**config.mk**
```make
export PLATFORM = asap7
export DESIGN_NAME = uart_tx_fifo
export DESIGN_NICKNAME = d
export VERILOG_FILES = /design/src/rtl/uart_pkg.sv /design/src/rtl/uart_tx_fifo_byte_fifo.sv /design/src/rtl/uart_tx_fifo.sv
export SDC_FILE = /design/constraint.sdc
export NUM_CORES = 1
export LEC_CHECK = 0
export BUFFER_PORTS_ARGS = -buffer_cell BUFx4_ASAP7_75t_R
export CORE_ASPECT_RATIO = 0.75
export CORE_MARGIN = 0.75
export CORE_UTILIZATION = 45
export CORNER = BC
export CTS_CLUSTER_SIZE = 24
export DETAILED_ROUTE_END_ITERATION = 7
export SLEW_MARGIN = 30
export SYNTH_ARGS = -nofsm -noshare
export SYNTH_HDL_FRONTEND = slang
export SYNTH_SLANG_ARGS = --single-unit
```
**constraint.sdc**
```tcl
# times in ps, capacitances in fF
create_clock -name clk -period 560 [get_ports clk]
set_clock_uncertainty 10 [all_clocks]
set_input_delay 56 -clock clk [delete_from_list [all_inputs] [get_ports clk]]
set_output_delay 56 -clock clk [all_outputs]
set_load 1 [all_outputs]
```
**src/rtl/uart_pkg.sv**
```systemverilog
// uart_pkg
// Shared definitions for the UART transmit and receive sides:
//   - FSM state encoding for the serializer / deserializer
//   - default clock cycles per bit (50 MHz system clock, 115200 baud)
//   - frame data width
package uart_pkg;

    typedef enum logic [1:0] {
        IDLE  = 2'd0,
        START = 2'd1,
        DATA  = 2'd2,
        STOP  = 2'd3
    } uart_state_e;

    localparam int DEFAULT_CLKS_PER_BIT = 434;
    localparam int FRAME_BITS           = 8;

endpackage

```
**src/rtl/uart_tx_fifo_byte_fifo.sv**
```systemverilog
// byte_fifo
// Synchronous byte FIFO of 2^DEPTH_LOG2 entries. Writes into a full FIFO and
// reads from an empty FIFO are ignored. The head entry is presented
// combinationally on rd_data whenever the FIFO is not empty.
//
// Ports:
//   clk      in   system clock, rising edge
//   rst      in   synchronous active-high reset (pointers and count to 0)
//   wr_en    in   write strobe
//   wr_data  in   byte to store
//   rd_en    in   pop strobe
//   rd_data  out  head of FIFO
//   count    out  number of bytes held (0 .. 2^DEPTH_LOG2)
//   full     out  count == 2^DEPTH_LOG2
//   empty    out  count == 0
module byte_fifo
    import uart_pkg::*;
#(
    parameter int DEPTH_LOG2 = 4
) (
    input  logic                  clk,
    input  logic                  rst,
    input  logic                  wr_en,
    input  logic [FRAME_BITS-1:0] wr_data,
    input  logic                  rd_en,
    output logic [FRAME_BITS-1:0] rd_data,
    output logic [DEPTH_LOG2:0]   count,
    output logic                  full,
    output logic                  empty
);

    localparam int DEPTH = 2 ** DEPTH_LOG2;

    logic [FRAME_BITS-1:0] mem [DEPTH];
    logic [DEPTH_LOG2-1:0] wr_ptr;
    logic [DEPTH_LOG2-1:0] rd_ptr;
    logic                  wr_ok;
    logic                  rd_ok;

    // Fullness comes from the registered count, so a pop in the same cycle
    // never frees a slot for a concurrent write.
    assign full    = (count == (DEPTH_LOG2 + 1)'(DEPTH));
    assign empty   = (count == '0);
    assign wr_ok   = wr_en & ~full;
    assign rd_ok   = rd_en & ~empty;
    assign rd_data = mem[rd_ptr];

    always_ff @(posedge clk) begin
        if (wr_ok) begin
            mem[wr_ptr] <= wr_data;
        end
    end

    always_ff @(posedge clk) begin
        if (rst) begin
            wr_ptr <= '0;
            rd_ptr <= '0;
            count  <= '0;
        end else begin
            if (wr_ok) begin
                wr_ptr <= wr_ptr + 1'b1;
            end
            if (rd_ok) begin
                rd_ptr <= rd_ptr + 1'b1;
            end
            case ({wr_ok, rd_ok})
                2'b10:   count <= count + 1'b1;
                2'b01:   count <= count - 1'b1;
                default: count <= count;
            endcase
        end
    end

endmodule

```
**src/rtl/uart_tx_fifo.sv**
```systemverilog
// uart_tx_fifo
// UART transmitter with input FIFO. Bytes written by the core are queued and
// sent as 8N1 frames, LSB first, at CLKS_PER_BIT clocks per bit. The core
// cannot be stalled, so writes into a full FIFO are dropped and recorded in
// the sticky overflow flag (cleared only by reset).
//
// Ports:
//   clk       in   system clock, rising edge
//   rst       in   synchronous active-high reset; aborts any frame in flight
//   wr_data   in   byte from core
//   wrreq     in   write strobe, one byte per high cycle
//   tx        out  serial line, idle high, registered
//   busy      out  frame in progress or FIFO non-empty
//   count     out  bytes held in FIFO
//   overflow  out  sticky dropped-write flag
//
// state | meaning
// ------+---------------------------------------------------------------
// IDLE  | line high; pops head into shift register when FIFO non-empty
// START | start bit (low) for CLKS_PER_BIT cycles
// DATA  | 8 data bits, shift[0] on the line, shift right after each bit
// STOP  | stop bit (high) for CLKS_PER_BIT cycles, then back to IDLE
//
// tx is registered from the current state, so the line lags the state by
// one clock. A byte written at edge E0 is popped at E1 and the start bit
// appears on the line after E2.
module uart_tx_fifo
    import uart_pkg::*;
#(
    parameter int CLKS_PER_BIT = DEFAULT_CLKS_PER_BIT,
    parameter int DEPTH_LOG2   = 4
) (
    input  logic                  clk,
    input  logic                  rst,
    input  logic [FRAME_BITS-1:0] wr_data,
    input  logic                  wrreq,
    output logic                  tx,
    output logic                  busy,
    output logic [DEPTH_LOG2:0]   count,
    output logic                  overflow
);

    localparam int                BAUD_W    = $clog2(CLKS_PER_BIT);
    localparam logic [BAUD_W-1:0] BAUD_LAST = BAUD_W'(CLKS_PER_BIT - 1);
    localparam int                IDX_W     = $clog2(FRAME_BITS);
    localparam logic [IDX_W-1:0]  IDX_LAST  = IDX_W'(FRAME_BITS - 1);

    uart_state_e           state;
    logic [BAUD_W-1:0]     baud_cnt;
    logic [IDX_W-1:0]      bit_idx;
    logic [FRAME_BITS-1:0] shift_reg;
    logic                  tx_q;

    logic                  fifo_pop;
    logic [FRAME_BITS-1:0] fifo_head;
    logic                  fifo_full;
    logic                  fifo_empty;

    assign fifo_pop = (state == IDLE) & ~fifo_empty;

    byte_fifo #(
        .DEPTH_LOG2(DEPTH_LOG2)
    ) u_fifo (
        .clk    (clk),
        .rst    (rst),
        .wr_en  (wrreq),
        .wr_data(wr_data),
        .rd_en  (fifo_pop),
        .rd_data(fifo_head),
        .count  (count),
        .full   (fifo_full),
        .empty  (fifo_empty)
    );

    always_ff @(posedge clk) begin
        if (rst) begin
            state     <= IDLE;
            baud_cnt  <= '0;
            bit_idx   <= '0;
            shift_reg <= '0;
            tx_q      <= 1'b1;
            overflow  <= 1'b0;
        end else begin
            if (wrreq && fifo_full) begin
                overflow <= 1'b1;
            end

            case (state)
                IDLE: begin
                    tx_q <= 1'b1;
                    if (!fifo_empty) begin
                        shift_reg <= fifo_head;
                        baud_cnt  <= '0;
                        state     <= START;
                    end
                end

                START: begin
                    tx_q <= 1'b0;
                    if (baud_cnt == BAUD_LAST) begin
                        baud_cnt <= '0;
                        bit_idx  <= '0;
                        state    <= DATA;
                    end else begin
                        baud_cnt <= baud_cnt + 1'b1;
                    end
                end

                DATA: begin
                    tx_q <= shift_reg[0];
                    if (baud_cnt == BAUD_LAST) begin
                        baud_cnt  <= '0;
                        shift_reg <= shift_reg >> 1;
                        if (bit_idx == IDX_LAST) begin
                            state <= STOP;
                        end else begin
                            bit_idx <= bit_idx + 1'b1;
                        end
                    end else begin
                        baud_cnt <= baud_cnt + 1'b1;
                    end
                end

                STOP: begin
                    tx_q <= 1'b1;
                    if (baud_cnt == BAUD_LAST) begin
                        baud_cnt <= '0;
                        state    <= IDLE;
                    end else begin
                        baud_cnt <= baud_cnt + 1'b1;
                    end
                end

                default: begin
                    tx_q  <= 1'b1;
                    state <= IDLE;
                end
            endcase
        end
    end

    assign tx   = tx_q;
    assign busy = (state != IDLE) | (count != '0);

endmodule

```
* After elaboration in Yosys (flattened, before gate mapping)
Memories as Yosys holds them, arrays and structs flattened. A register that Yosys moved wholly into a read port is not among the register bits.
Cells that the tools add are included.
** Cells by class
- $add $sub $neg :: 6
- Equality and inequality tests :: 14
- Multiplexer cells :: 22
- Bitwise logic cells :: 6
- Reductions and logical operators :: 13
** Operators with widths (number)
- 9-bit two-way mux :: 2
- 9-bit case mux with 2 select lines :: 1
- 8-bit two-way mux :: 2
- 8-bit case mux with 2 select lines :: 1
- 2-bit != test (second input constant) :: 6
- 2-bit two-way mux :: 5
- 5-bit case mux with 2 select lines :: 1
- 9-bit by 1-bit adder with 9-bit output (second input constant) :: 1
- 9-bit == test (second input constant) :: 1
- 3-bit two-way mux :: 3
- 4-bit by 1-bit adder with 4-bit output (second input constant) :: 2
- 4-bit two-way mux :: 2
- 2-bit case mux with 4 select lines :: 1
- 2-bit nonzero test :: 4
- 2-bit == test (second input constant) :: 3
- 3-bit case mux with 2 select lines :: 1
- 5-bit by 1-bit adder with 5-bit output (second input constant) :: 1
- 5-bit == test (second input constant) :: 1
- 5-bit logical NOT :: 1
- 5-bit AND reduction :: 1
- 5-bit nonzero test :: 1
- 5-bit by 1-bit subtractor with 5-bit output (second input constant) :: 1
- 2-bit by 1-bit == test with 1-bit output (second input constant) :: 2
- 4-bit AND reduction :: 1
- 12 further kinds :: 16
** Word-level totals
- Flip-flop bits (word level) :: 37
- Memory bits (writable) :: 128
- Bits of input ports :: 11
- Output and inout bits :: 8
- Logic and storage cells :: 71
- Memories kept :: 1
** Memory list
- u_fifo.mem :: words 16, width 8, rd ports 1, clocked after Yosys merged registers in 1, write ports 1, line uart_tx_fifo_byte_fifo.sv:34 : logic [FRAME_BITS-1:0] mem [DEPTH];

* Logic depth before layout (Yosys ltp)
Gate-level depths: netlist of run 1.
- Depth after elaboration :: 6
- Mapped depth :: 11

* By module
A second synthesis of run 1 with hierarchy kept.
** Second synthesis, totals
- Cell total of the unflattened synthesis :: 967
- Area, all modules :: 125.082 um^2
** By module, submodules not included
- byte_fifo :: times used 1, cells each 800, area each 103.401 um^2, sequential area each 42.282 um^2
- uart_tx_fifo :: times used 1, cells each 167, area each 21.680 um^2, sequential area each 6.998 um^2

* Worst setup path after synthesis of run 1
Ideal clock, no wire load.
- Path type :: reg-to-reg
- Start :: reg u_fifo.count[2]
- End :: reg u_fifo.count[3]
- Setup time :: 15.1 ps
- Data arrival time :: 232.5 ps
- Required time :: 534.9 ps
- Setup slack :: 302.4 ps
- Stages on the path, launching flop included :: 12
- Buffers on the path :: 1
- Period minus slack after synthesis :: 257.6 ps
- Cells stage by stage :: DFFHQNx1 -> AND4x1 -> BUFx6f -> AO21x2 -> AND2x2 -> FAx1 -> INVx1 -> FAx1 -> INVx1 -> OR3x1 -> AND4x1 -> AO21x1
** Between the ends
- Longest elaborated chain between the ends :: 6
- Elaborated cells between the ends (all ways) :: 13
- Those cells by class :: add/sub: 2; eq/ne: 3; mux: 1; bitwise: 5; reduce/logical: 2
** RTL lines
- start, declared :: line uart_tx_fifo_byte_fifo.sv:27 : output logic [DEPTH_LOG2:0] count,
- start signal, assigned :: line uart_tx_fifo_byte_fifo.sv:67 : 2'b10: count <= count + 1'b1;
- start signal, assigned :: line uart_tx_fifo_byte_fifo.sv:68 : 2'b01: count <= count - 1'b1;
- start signal, assigned :: line uart_tx_fifo_byte_fifo.sv:69 : default: count <= count;
- 5-bit logical NOT :: line uart_tx_fifo_byte_fifo.sv:43 : assign empty = (count == '0);
- 1-bit inverter :: line uart_tx_fifo_byte_fifo.sv:45, uart_tx_fifo.sv:59
- 1-bit bitwise AND :: line uart_tx_fifo.sv:59 : assign fifo_pop = (state == IDLE) & ~fifo_empty;
- 1-bit bitwise AND :: line uart_tx_fifo_byte_fifo.sv:45 : assign rd_ok = rd_en & ~empty;
- 2-bit by 1-bit == test with 1-bit output or 2-bit == test (tied branches) :: line uart_tx_fifo_byte_fifo.sv:66 : case ({wr_ok, rd_ok})
- 5-bit case mux with 2 select lines or 2-bit nonzero test (tied branches)
Parallel ways exist; a longest one is shown, timed or not.
A chain may end at the register's enable or synchronous reset.

* Worst setup path in the final report of run 1
- Start :: reg state[1]
- End :: out busy
** Between the ends
- Longest elaborated chain between the ends :: 2
** RTL lines
- start, declared :: line uart_tx_fifo.sv:48 : uart_state_e state;
- start signal, assigned :: line uart_tx_fifo.sv:77 : state <= IDLE;
- start signal, assigned :: line uart_tx_fifo.sv:94 : state <= START;
- start signal, assigned :: line uart_tx_fifo.sv:103 : state <= DATA;
- 2-bit nonzero test :: line uart_tx_fifo.sv:143 : assign busy = (state != IDLE) | (count != '0);
- 1-bit OR :: line uart_tx_fifo.sv:143
- end, declared :: line uart_tx_fifo.sv:38 : output logic busy,
Every way passes these cells.

==> results.ini, run 1 <==
[logic_synthesis]
post-synth-top-count-cell=DFFHQNx1
synth_warnings=1
avgSynthCellArea_um2=0.130
ys_ff_latch=169
synth_top_area_share_pct=41.2
synth_cells=920
synth_ff_type=DFFHQNx1
synth_area_um2=120
async_flop_share_pct=0
synth_nets=933
netlist-cell-type-count=36
synth.area.top_cells=DFFHQNx1 41%, AO21x1 8.0%, NOR2x1 7.0%
yosysTopAreaCell=DFFHQNx1
yosys-top-cells-count=169 x DFFHQNx1, 109 x AO21x1, 96 x NOR2x1, 88 x NAND2x1, 77 x INVx1
seq_area_frac_synth_pct=41.2

[detailed_routing]
first_iter_violations=173
vias=7744
first_pass_iters=4
wl_per_cell_um=2.36
drc=0
post_drt_via_cell_ratio=7.70
wl_um=2370
ant_nets=0

[critical_path]
arrival_ps=249
worst-r2r-cell-count=10
reg2reg_from=state[1]$_SDFFE_PP0P_
cp_max_fo=17
critPathRequiredTime_ps=494
critPathKind=reg2out
worst_setup_path_end_kind=primary output
critPathLaunchType=flip-flop
r2r_end=u_fifo.count[3]$_SDFFE_PP0P_
r2r_setup_slack_ps=246

[timing]
setup_tns_ps=0
maxSlewHeadroom_pct=45.0
worstMarginPinSlew_ps=176
maxSlewViolCount=0
rsz0062_at_grt=no
fin_ws_ps=245
period_share_pct=56.3
setup_viol=0
worst_hold_slack_ps=12.6
fmax_mhz=3170
finalHoldViolCount=0
period_needed_ps=315

[floorplanning]
chipWidth_um=20.3
fp.coreArea_um2=264
io_pins=19
start_util_pct=45.4
fp.dieH_um=15.6
num_rows=52
die_area_um2=318

[cts]
clk_pin_slew_ps=14
ctsResizeCount=0
cts_setup_buffers=0
htreeDepth=4
worstSkewPairLatency_ps=64
cts_root_buf=BUFx4
clock_sinks=169
cts_tree=built
hold_buffers=1
numCtsBuffers=17
cts_buffer_depth=2

[global_route]
grt_pass1_wl_um=3630
grt_pass1_vias=6595
grt_overflow=0
grt_max_degree=61
grtUsageTotal_pct=9.26

[run]
max_cap_viol_count=0

[worst_hold_path]
worstHoldStart=rst
holdPathEnd=baud_cnt[6]$_SDFFE_PP0P_
holdPathStages=3
min_path_type=in2reg

[power]
power.total_w=0.00174
leakagePower_nw=76.6
peakVddDrop_v=0.00327
p_per_area_nw_per_um2=14100

[layout]
areaGrowthSynthToFinish_pct=3.08
fin_nets=902
largest_reg_flops=128
antennaDiodeCount=0
nFillCells=1332
final_layout_size_suffix_gt1_share_pct=27.1

[status]
status=finished, final reports clean

[placed_design]
hpwl_um=1550
gp_congestion=0.567
post-place-ws_ps=247
io_buffers=18

==> metal layers <==
metal,vias to the layer above,share of wire [%],track usage [%],routed length (um)
M6,0,0,0,0
M1,3061,-,-,-
M5,0,0.93,1.51,22
M4,30,6.4,2.54,152
M2,4338,50,25.6,1180
M7,-,0,0,0
M3,315,43,15.9,1020
==> cells in the final DEF (no fill, tap or decap), types with 2 or more instances in the layout <==
master    netlist  layout
DFFHQNx1      169     168
AO21x1        109     109
NOR2x1         96      96
NAND2x1        88      88
INVx1          77      77
OA211x2        56      56
AND2x2         44      44
OA21x2         43      43
OR3x1          41      41
AO21x2         27      27
BUFx4           0      19
BUFx10          0      16
AOI221x1       14      14
AND3x1         11      11
OR5x1          10      10
OR2x2          10      10
AND4x1          9       9
AO22x1          7       7
AOI21x1         6       6
OAI21x1         6       6
XNOR2x2         4       4
AND5x2          4       4
BUFx4f          8       4
AOI211x1        3       3
AND5x1          3       3
AO32x1          3       3
INVx5           0       3
INVx3           0       3
BUFx2          40       3
NOR3x1          2       2
FAx1            2       2
==> worst max-delay path: stages, from the launching register on <==
cell and delay [ps]:
DFFHQNx1 80, AND2x2 27, AND3x1 32, INVx1 19, BUFx4 24
==> logic make-up (layout without fill, tap and decap cells) <==
kind of cell | Yosys count | after routing | share of synthesized area (%)
adders and majority gates | 2 | 2 | 0.341
and+or+nand+nor | 320 | 320 | 24.7
buffers and inverters | 148 | 130 | 8.42
AOI/OAI and AO/OA | 276 | 276 | 24.7
xor gates and xnor gates | 5 | 5 | 0.670
DFF | 169 | 169 | 41.2
==> worst max path at each step <==
stage | from | end | cells after the start
2_1_floorplan | u_fifo.count[2]$_SDFFE_PP0P_ | u_fifo.count[3]$_SDFFE_PP0P_ | 11
3_3_place_gp | flip-flop | shift_reg[5]$_SDFFE_PP0P_ | 5
3_5_place_dp | flip-flop | shift_reg[3]$_SDFFE_PP0P_ | 5
4_1_cts | state[1]$_SDFFE_PP0P_ | busy | 4
5_1_grt | state[1]$_SDFFE_PP0P_ | busy | 4
6_report | state[1]$_SDFFE_PP0P_ | busy | 4
==> metrics by stage <==
step,cell area [um^2],utilization (%),cells
3_5_place_dp,118,44.7,973
5_1_grt,123,46.8,1006
4_1_cts,123,46.8,1006
6_report,123,46.8,1006
3_3_place_gp,118,44.7,973
2_1_floorplan,120,-,920
==> area by class of cell <==
type                    instances  area (um^2)  share of cell area [%]
clock buffers                  25         4.65                    3.77
clock inverters                 7        0.642                   0.520
inverters                      78         3.43                    2.78
multi-input cells             603         60.3                    48.9
flip-flops and latches        169         49.3                    40.0
well taps                     104         3.03                    2.46
repair buffers                 20         2.00                    1.62
==> where the power goes <==
group	internal [W]	switching, W	total (W)
combinational	0.000332	0.000282	0.000613
clock	0.000234	0.000182	0.000417
sequential	0.000612	0.0000940	0.000706
Power figures use the tool's default switching activity.
==> run 2: changes to the inputs <==
==> constraint.sdc (replaced) <==
# times in ps, capacitances in fF
create_clock -name clk -period 330 [get_ports clk]
set_clock_uncertainty 10 [all_clocks]
set_input_delay 33 -clock clk [delete_from_list [all_inputs] [get_ports clk]]
set_output_delay 33 -clock clk [all_outputs]
set_load 1 [all_outputs]
==> results.ini, run 2 (same netlist as run 1, synthesis figures left out) <==
[cts]
cts_root_buf=BUFx4
cts_tree=built
ctsResizeCount=0  ; unchanged
clk_pin_slew_ps=13  ; about the same
cts_setup_buffers=0  ; unchanged
worstSkewPairLatency_ps=65  ; about the same
clock_sinks=169  ; unchanged
cts_buffer_depth=2  ; unchanged
numCtsBuffers=17  ; unchanged
htreeDepth=4  ; unchanged

[worst_hold_path]
worstHoldStart=wr_data[2]
min_path_type=in2reg

[timing]
period_needed_ps=282
fin_ws_ps=47.7  ; -197 ps
rsz0062_at_grt=no
maxSlewHeadroom_pct=49.4  ; +4.4 points
fmax_mhz=3540
worstMarginPinSlew_ps=162  ; -14.0 ps
finalHoldViolCount=0  ; unchanged
setup_tns_ps=0  ; unchanged
period_share_pct=85.5
setup_viol=0  ; unchanged
maxSlewViolCount=0  ; unchanged

[critical_path]
critPathBufInv=3  ; +1
path_cells=BUFx3 -> AND2x2 -> AND3x1 -> INVx1 -> BUFx4
critPathLaunchType=flip-flop
critical_path.startpoint=state[1]$_SDFFE_PP0P_
cp_max_fo=16  ; -1
arrival_ps=239  ; -10 ps
reg2reg_from=u_fifo.count[2]$_SDFFE_PP0P_
critPathRequiredTime_ps=287  ; -207 ps
worst_setup_path_end_kind=primary output
crit_family=buffers and inverters
critPathKind=reg2out
cpMaxStageDelayCell=DFFHQNx1
cpPeakStageDelay_ps=45  ; -35 ps

[floorplanning]
num_rows=52  ; unchanged
chipWidth_um=20.3  ; unchanged
die_area_um2=318  ; unchanged
io_pins=19  ; unchanged
fp.coreArea_um2=264  ; unchanged
start_util_pct=45.4  ; unchanged
fp.dieH_um=15.6  ; unchanged

[detailed_routing]
route.m3.wl_um=1030  ; +0.79%
drc=0  ; unchanged
ant_nets=0  ; unchanged
wl_per_cell_um=2.33  ; -1.3%
wl_um=2390  ; +0.67%
first_pass_iters=4  ; unchanged
post_drt_via_cell_ratio=7.73  ; +0.39%
wl_m4_um=178  ; +17%
first_iter_violations=236  ; +36%
vias=7929  ; +2.4%
wl_m2_um=1150  ; -2.5%

[layout]
antennaDiodeCount=0  ; unchanged
largest_reg_flops=128  ; unchanged
final_cell_mix=168 x DFFHQNx1, 109 x AO21x1, 96 x NOR2x1, 88 x NAND2x1, 77 x INVx1
final_common_cell=DFFHQNx1
areaGrowthSynthToFinish_pct=4.78
stdcell_area_um2=125  ; +1.6%
multi_input_area_um2=60.3  ; unchanged
fin_nets=922  ; +2.2%
nFillCells=1332  ; unchanged
final_layout_size_suffix_gt1_share_pct=28.6  ; +1.6 points
final-seq-area_um2=49.3  ; unchanged

[placed_design]
post-place-ws_ps=53.8  ; -193 ps
hpwl_um=1520  ; -1.6%
gp_congestion=0.592  ; +4.5%
io_buffers=18  ; unchanged
place_area_um2=119  ; +0.72%

[power]
p_per_area_nw_per_um2=24000  ; +71%
leakagePower_nw=78.7  ; +2.7%
peakVddDrop_v=0.00546  ; +67%

[global_route]
grt_pass1_wl_um=3670  ; +0.99%
grtUsageTotal_pct=9.29  ; +0.028 points
grt_overflow=0  ; unchanged
grt_max_degree=69  ; +13%
grt_pass1_vias=6876  ; +4.3%

[status]
status=finished, final reports clean

[run]
max_cap_viol_count=0  ; unchanged

## run 2: final cells by class
cell class,count,share of cell area [%]
Clock buffer,26,4.08
Multi-Input combinational cell,603,48.1
Sequential cell,169,39.3
Clock inverter,6,0.442
Tap cell,104,2.42
Inverter,78,2.73
Timing Repair Buffer,40,2.91
## run 2: per-stage QoR
stage          std cells  hold slack [ps]  total power [W]  util (%)
5_1_grt             1026            0.240          0.00311      47.5
2_1_floorplan        920             26.6          0.00215         -
6_report            1026             2.51          0.00301      47.5
3_3_place_gp         982             34.6          0.00228      45.0
3_5_place_dp         982             34.6          0.00228      45.0
4_1_cts             1026             1.36          0.00302      47.5
## run 2: worst paths after layout
kind / end / slack (ps) / depth (start not counted)
worst min register to register: flip-flop / 33 / 2
worst min-delay path: u_fifo.mem[0][2]$_DFFE_PP_ / 3 / 3
worst max register to register: u_fifo.count[3]$_SDFFE_PP0P_ / 52 / 10
worst max-delay path: busy / 48 / 5
## run 2: where the power goes
part / internal (W) / total, W / switching (W)
logic: 0.000574 / 0.00111 / 0.000535
registers: 0.00104 / 0.00116 / 0.000116
clock network: 0.000442 / 0.000751 / 0.000309
total: 0.00205 / 0.00301 / 0.000960
## run 2: repair_timing
action / in CTS / in global routing
endpoints found under the setup margin: 0 / 0
hold endpoints to repair: 139 / 0
hold buffers: 12 / 0
## run 2: worst min-delay path, cell delays in order
cell	delay (ps)
BUFx2	10
BUFx4	23
AO21x1	19
## run 2: metal layers
layer | up-vias | global-route usage [%] | part of all wire [%]
M7 | - | 0 | 0
M6 | 0 | 0 | 0
M5 | 0 | 1.89 | 1.4
M4 | 44 | 2.81 | 7.5
M3 | 344 | 16.0 | 43
M2 | 4440 | 25.0 | 48
M1 | 3101 | - | -
==> run 3: changes to the inputs <==
--- a/config.mk
+++ b/config.mk
@@ -10,8 +10,10 @@
 export CORE_MARGIN = 0.75
 export CORE_UTILIZATION = 45
 export CORNER = BC
+export CTS_BUF_LIST = BUFx8_ASAP7_75t_R
 export CTS_CLUSTER_SIZE = 24
 export DETAILED_ROUTE_END_ITERATION = 7
+export SETUP_SLACK_MARGIN = 20.0
 export SLEW_MARGIN = 30
 export SYNTH_ARGS = -nofsm -noshare
 export SYNTH_HDL_FRONTEND = slang
==> results.ini, run 3 (same netlist as run 1, synthesis figures left out) <==
[cts]
htreeDepth=4  ; unchanged
cts_tree=built
cts_setup_buffers=0  ; unchanged
cts_root_buf=BUFx8
cts_buffer_depth=2  ; unchanged
numCtsBuffers=17  ; unchanged
clock_sinks=169  ; unchanged
worstSkewPairLatency_ps=49  ; -16 ps
clk_pin_slew_ps=15  ; +3 ps

[layout]
fin_nets=911  ; -1.2%
final_cell_mix=168 x DFFHQNx1, 109 x AO21x1, 96 x NOR2x1, 88 x NAND2x1, 79 x INVx1
nFillCells=1327  ; -0.38%
final_layout_size_suffix_gt1_share_pct=27.6  ; -1.1 points
antennaDiodeCount=0  ; unchanged
final_common_cell=DFFHQNx1
largest_reg_flops=128  ; unchanged
areaGrowthSynthToFinish_pct=2.95
finish.utilization_pct=46.7  ; -0.83 points

[worst_hold_path]
holdPathStages=3  ; unchanged
min_path_type=in2reg
worstHoldStart=rst
holdPathEnd=baud_cnt[6]$_SDFFE_PP0P_

[timing]
setup_tns_ps=0  ; unchanged
maxSlewHeadroom_pct=49.4  ; about the same
finalHoldViolCount=0  ; unchanged
period_needed_ps=275  ; -6.84 ps
period_share_pct=83.5  ; -2.1 points
setup_viol=0  ; unchanged
worstMarginPinSlew_ps=162  ; -0.0358 ps
fmax_mhz=3630  ; +2.5%
rsz0062_at_grt=no
maxSlewViolCount=0  ; unchanged

[critical_path]
r2r_end=u_fifo.count[3]$_SDFFE_PP0P_
critPathKind=reg2reg
cpPeakStageDelay_ps=46  ; about the same
cp_max_fo=7  ; -9
reg2reg_from=u_fifo.count[2]$_SDFFE_PP0P_
r2r_setup_slack_ps=55  ; +2 ps
arrival_ps=311  ; +71 ps
critPathLaunchType=flip-flop
worst-r2r-cell-count=10  ; unchanged
critPathBufInv=2  ; -1
critPathRequiredTime_ps=365  ; +78 ps
path_cells=AND4x1 -> AOI21x1 -> AND2x2 -> FAx1 -> INVx1 -> FAx1 -> INVx1 -> OR3x1 -> AND4x1 -> AO21x1
cpMaxStageDelayCell=DFFHQNx1
crit_family=simple AND/OR/NAND/NOR gates
worst_setup_path_end_kind=flip-flop

[power]
peakVddDrop_v=0.00573  ; +5.1%
swShare_pct=33.4  ; +1.6 points
p_sw_w=0.000947  ; -1.4%
power_frac_seq_pct=40.7  ; +2.4 points
p_clk_share_pct=20.3  ; -4.6 points
p_comb_share_pct=39.0  ; +2.2 points
p_per_area_nw_per_um2=23000  ; -4.3%
leakagePower_nw=76.5  ; -2.8%
internal-power_w=0.00189  ; -8.1%

[run]
max_cap_viol_count=0  ; unchanged

[detailed_routing]
ant_nets=0  ; unchanged
post_drt_via_cell_ratio=7.79  ; +0.79%
wl_um=2370  ; -0.71%
first_iter_violations=213  ; -9.7%
first_pass_iters=4  ; unchanged
drc=0  ; unchanged
vias=7906  ; -0.29%
wl_per_cell_um=2.33  ; +0.36%

[placed_design]
gp_congestion=0.592  ; unchanged
hpwl_um=1520  ; unchanged
io_buffers=18  ; unchanged

[floorplanning]
fp.coreArea_um2=264  ; unchanged
chipWidth_um=20.3  ; unchanged
num_rows=52  ; unchanged
fp.dieH_um=15.6  ; unchanged
die_area_um2=318  ; unchanged
start_util_pct=45.4  ; unchanged
io_pins=19  ; unchanged

[global_route]
grtUsageTotal_pct=9.18  ; -0.11 points
grt_pass1_vias=6842  ; -0.49%
grt_overflow=0  ; unchanged
grt_pass1_wl_um=3650  ; -0.52%
grt_max_degree=69  ; unchanged

[status]
status=finished, final reports clean

run 3: changes by cell type in the layout (fill, tap and decap cells not counted):
cell / previous run / this run
BUFx8: 0 / 19
BUFx10: 16 / 0
BUFx2: 14 / 1
BUFx12: 4 / 0
INVx2: 1 / 5
BUFx4f: 2 / 0
INVx1: 77 / 79
BUFx24: 1 / 0
BUFx4: 19 / 18
INVx4: 0 / 1
run 3: worst min-delay path: stages:
cell and delay [ps]:
BUFx2 10, BUFx4 24, AOI21x1 8
run 3: layout make-up:
| cell class | instances | area (um^2) | area share, % |
|---|---|---|---|
| tap | 104 | 3.03 | 2.46 |
| clock buffer | 19 | 3.32 | 2.70 |
| sequential | 169 | 49.3 | 40.0 |
| timing repair buffer | 29 | 2.84 | 2.31 |
| clock inverter | 13 | 0.962 | 0.781 |
| multi-input combinational | 603 | 60.3 | 49.0 |
| inverter | 78 | 3.43 | 2.78 |
run 3: power groups by stage:
stage,combinational [W],clock [W],sequential (W)
after CTS,0.00110,0.000581,0.00115
after global routing,0.00116,0.000605,0.00116
after detailed placement,0.00110,0,0.00118
after global placement,0.00110,0,0.00118
after floorplan,0.000984,0,0.00117
final,0.00111,0.000574,0.00115
run 3: per-stage QoR:
stage	instance area, um^2	hold WS, ps	worst slack, ps	std cells	power [W]
2_1_floorplan	120	26.6	72.4	920	0.00215
4_1_cts	123	2.47	55.7	1015	0.00284
3_3_place_gp	119	34.6	58.1	982	0.00228
5_1_grt	123	2.73	44.0	1015	0.00293
6_report	123	4.19	54.6	1015	0.00283
3_5_place_dp	119	34.6	53.8	982	0.00228
run 3: per-layer routing:
metal	routed length (um)	global-route usage (%)	vias to the layer above
M7	0	0	-
M3	1010	15.8	368
M4	189	2.86	41
M2	1140	25.0	4418
M1	-	-	3079
M6	0	0	0
M5	27	1.49	0
run 3: how the worst max path moves through the flow:
stage,start,to,slack [ps],cells past startpoint
after floorplan,u_fifo.count[2]$_SDFFE_PP0P_,u_fifo.count[3]$_SDFFE_PP0P_,72,11
after global placement,u_fifo.count[2]$_SDFFE_PP0P_,u_fifo.count[3]$_SDFFE_PP0P_,58,10
after detailed placement,u_fifo.count[2]$_SDFFE_PP0P_,u_fifo.count[3]$_SDFFE_PP0P_,54,10
after CTS,u_fifo.count[2]$_SDFFE_PP0P_,u_fifo.count[3]$_SDFFE_PP0P_,56,10
after global routing,u_fifo.count[2]$_SDFFE_PP0P_,u_fifo.count[3]$_SDFFE_PP0P_,44,10
final,u_fifo.count[2]$_SDFFE_PP0P_,u_fifo.count[3]$_SDFFE_PP0P_,55,10
run 3: timing repair:
action | CTS | global route
hold buffers | 1 | 0
hold endpoints to repair | 6 | 0
resized for setup | 0 | 0
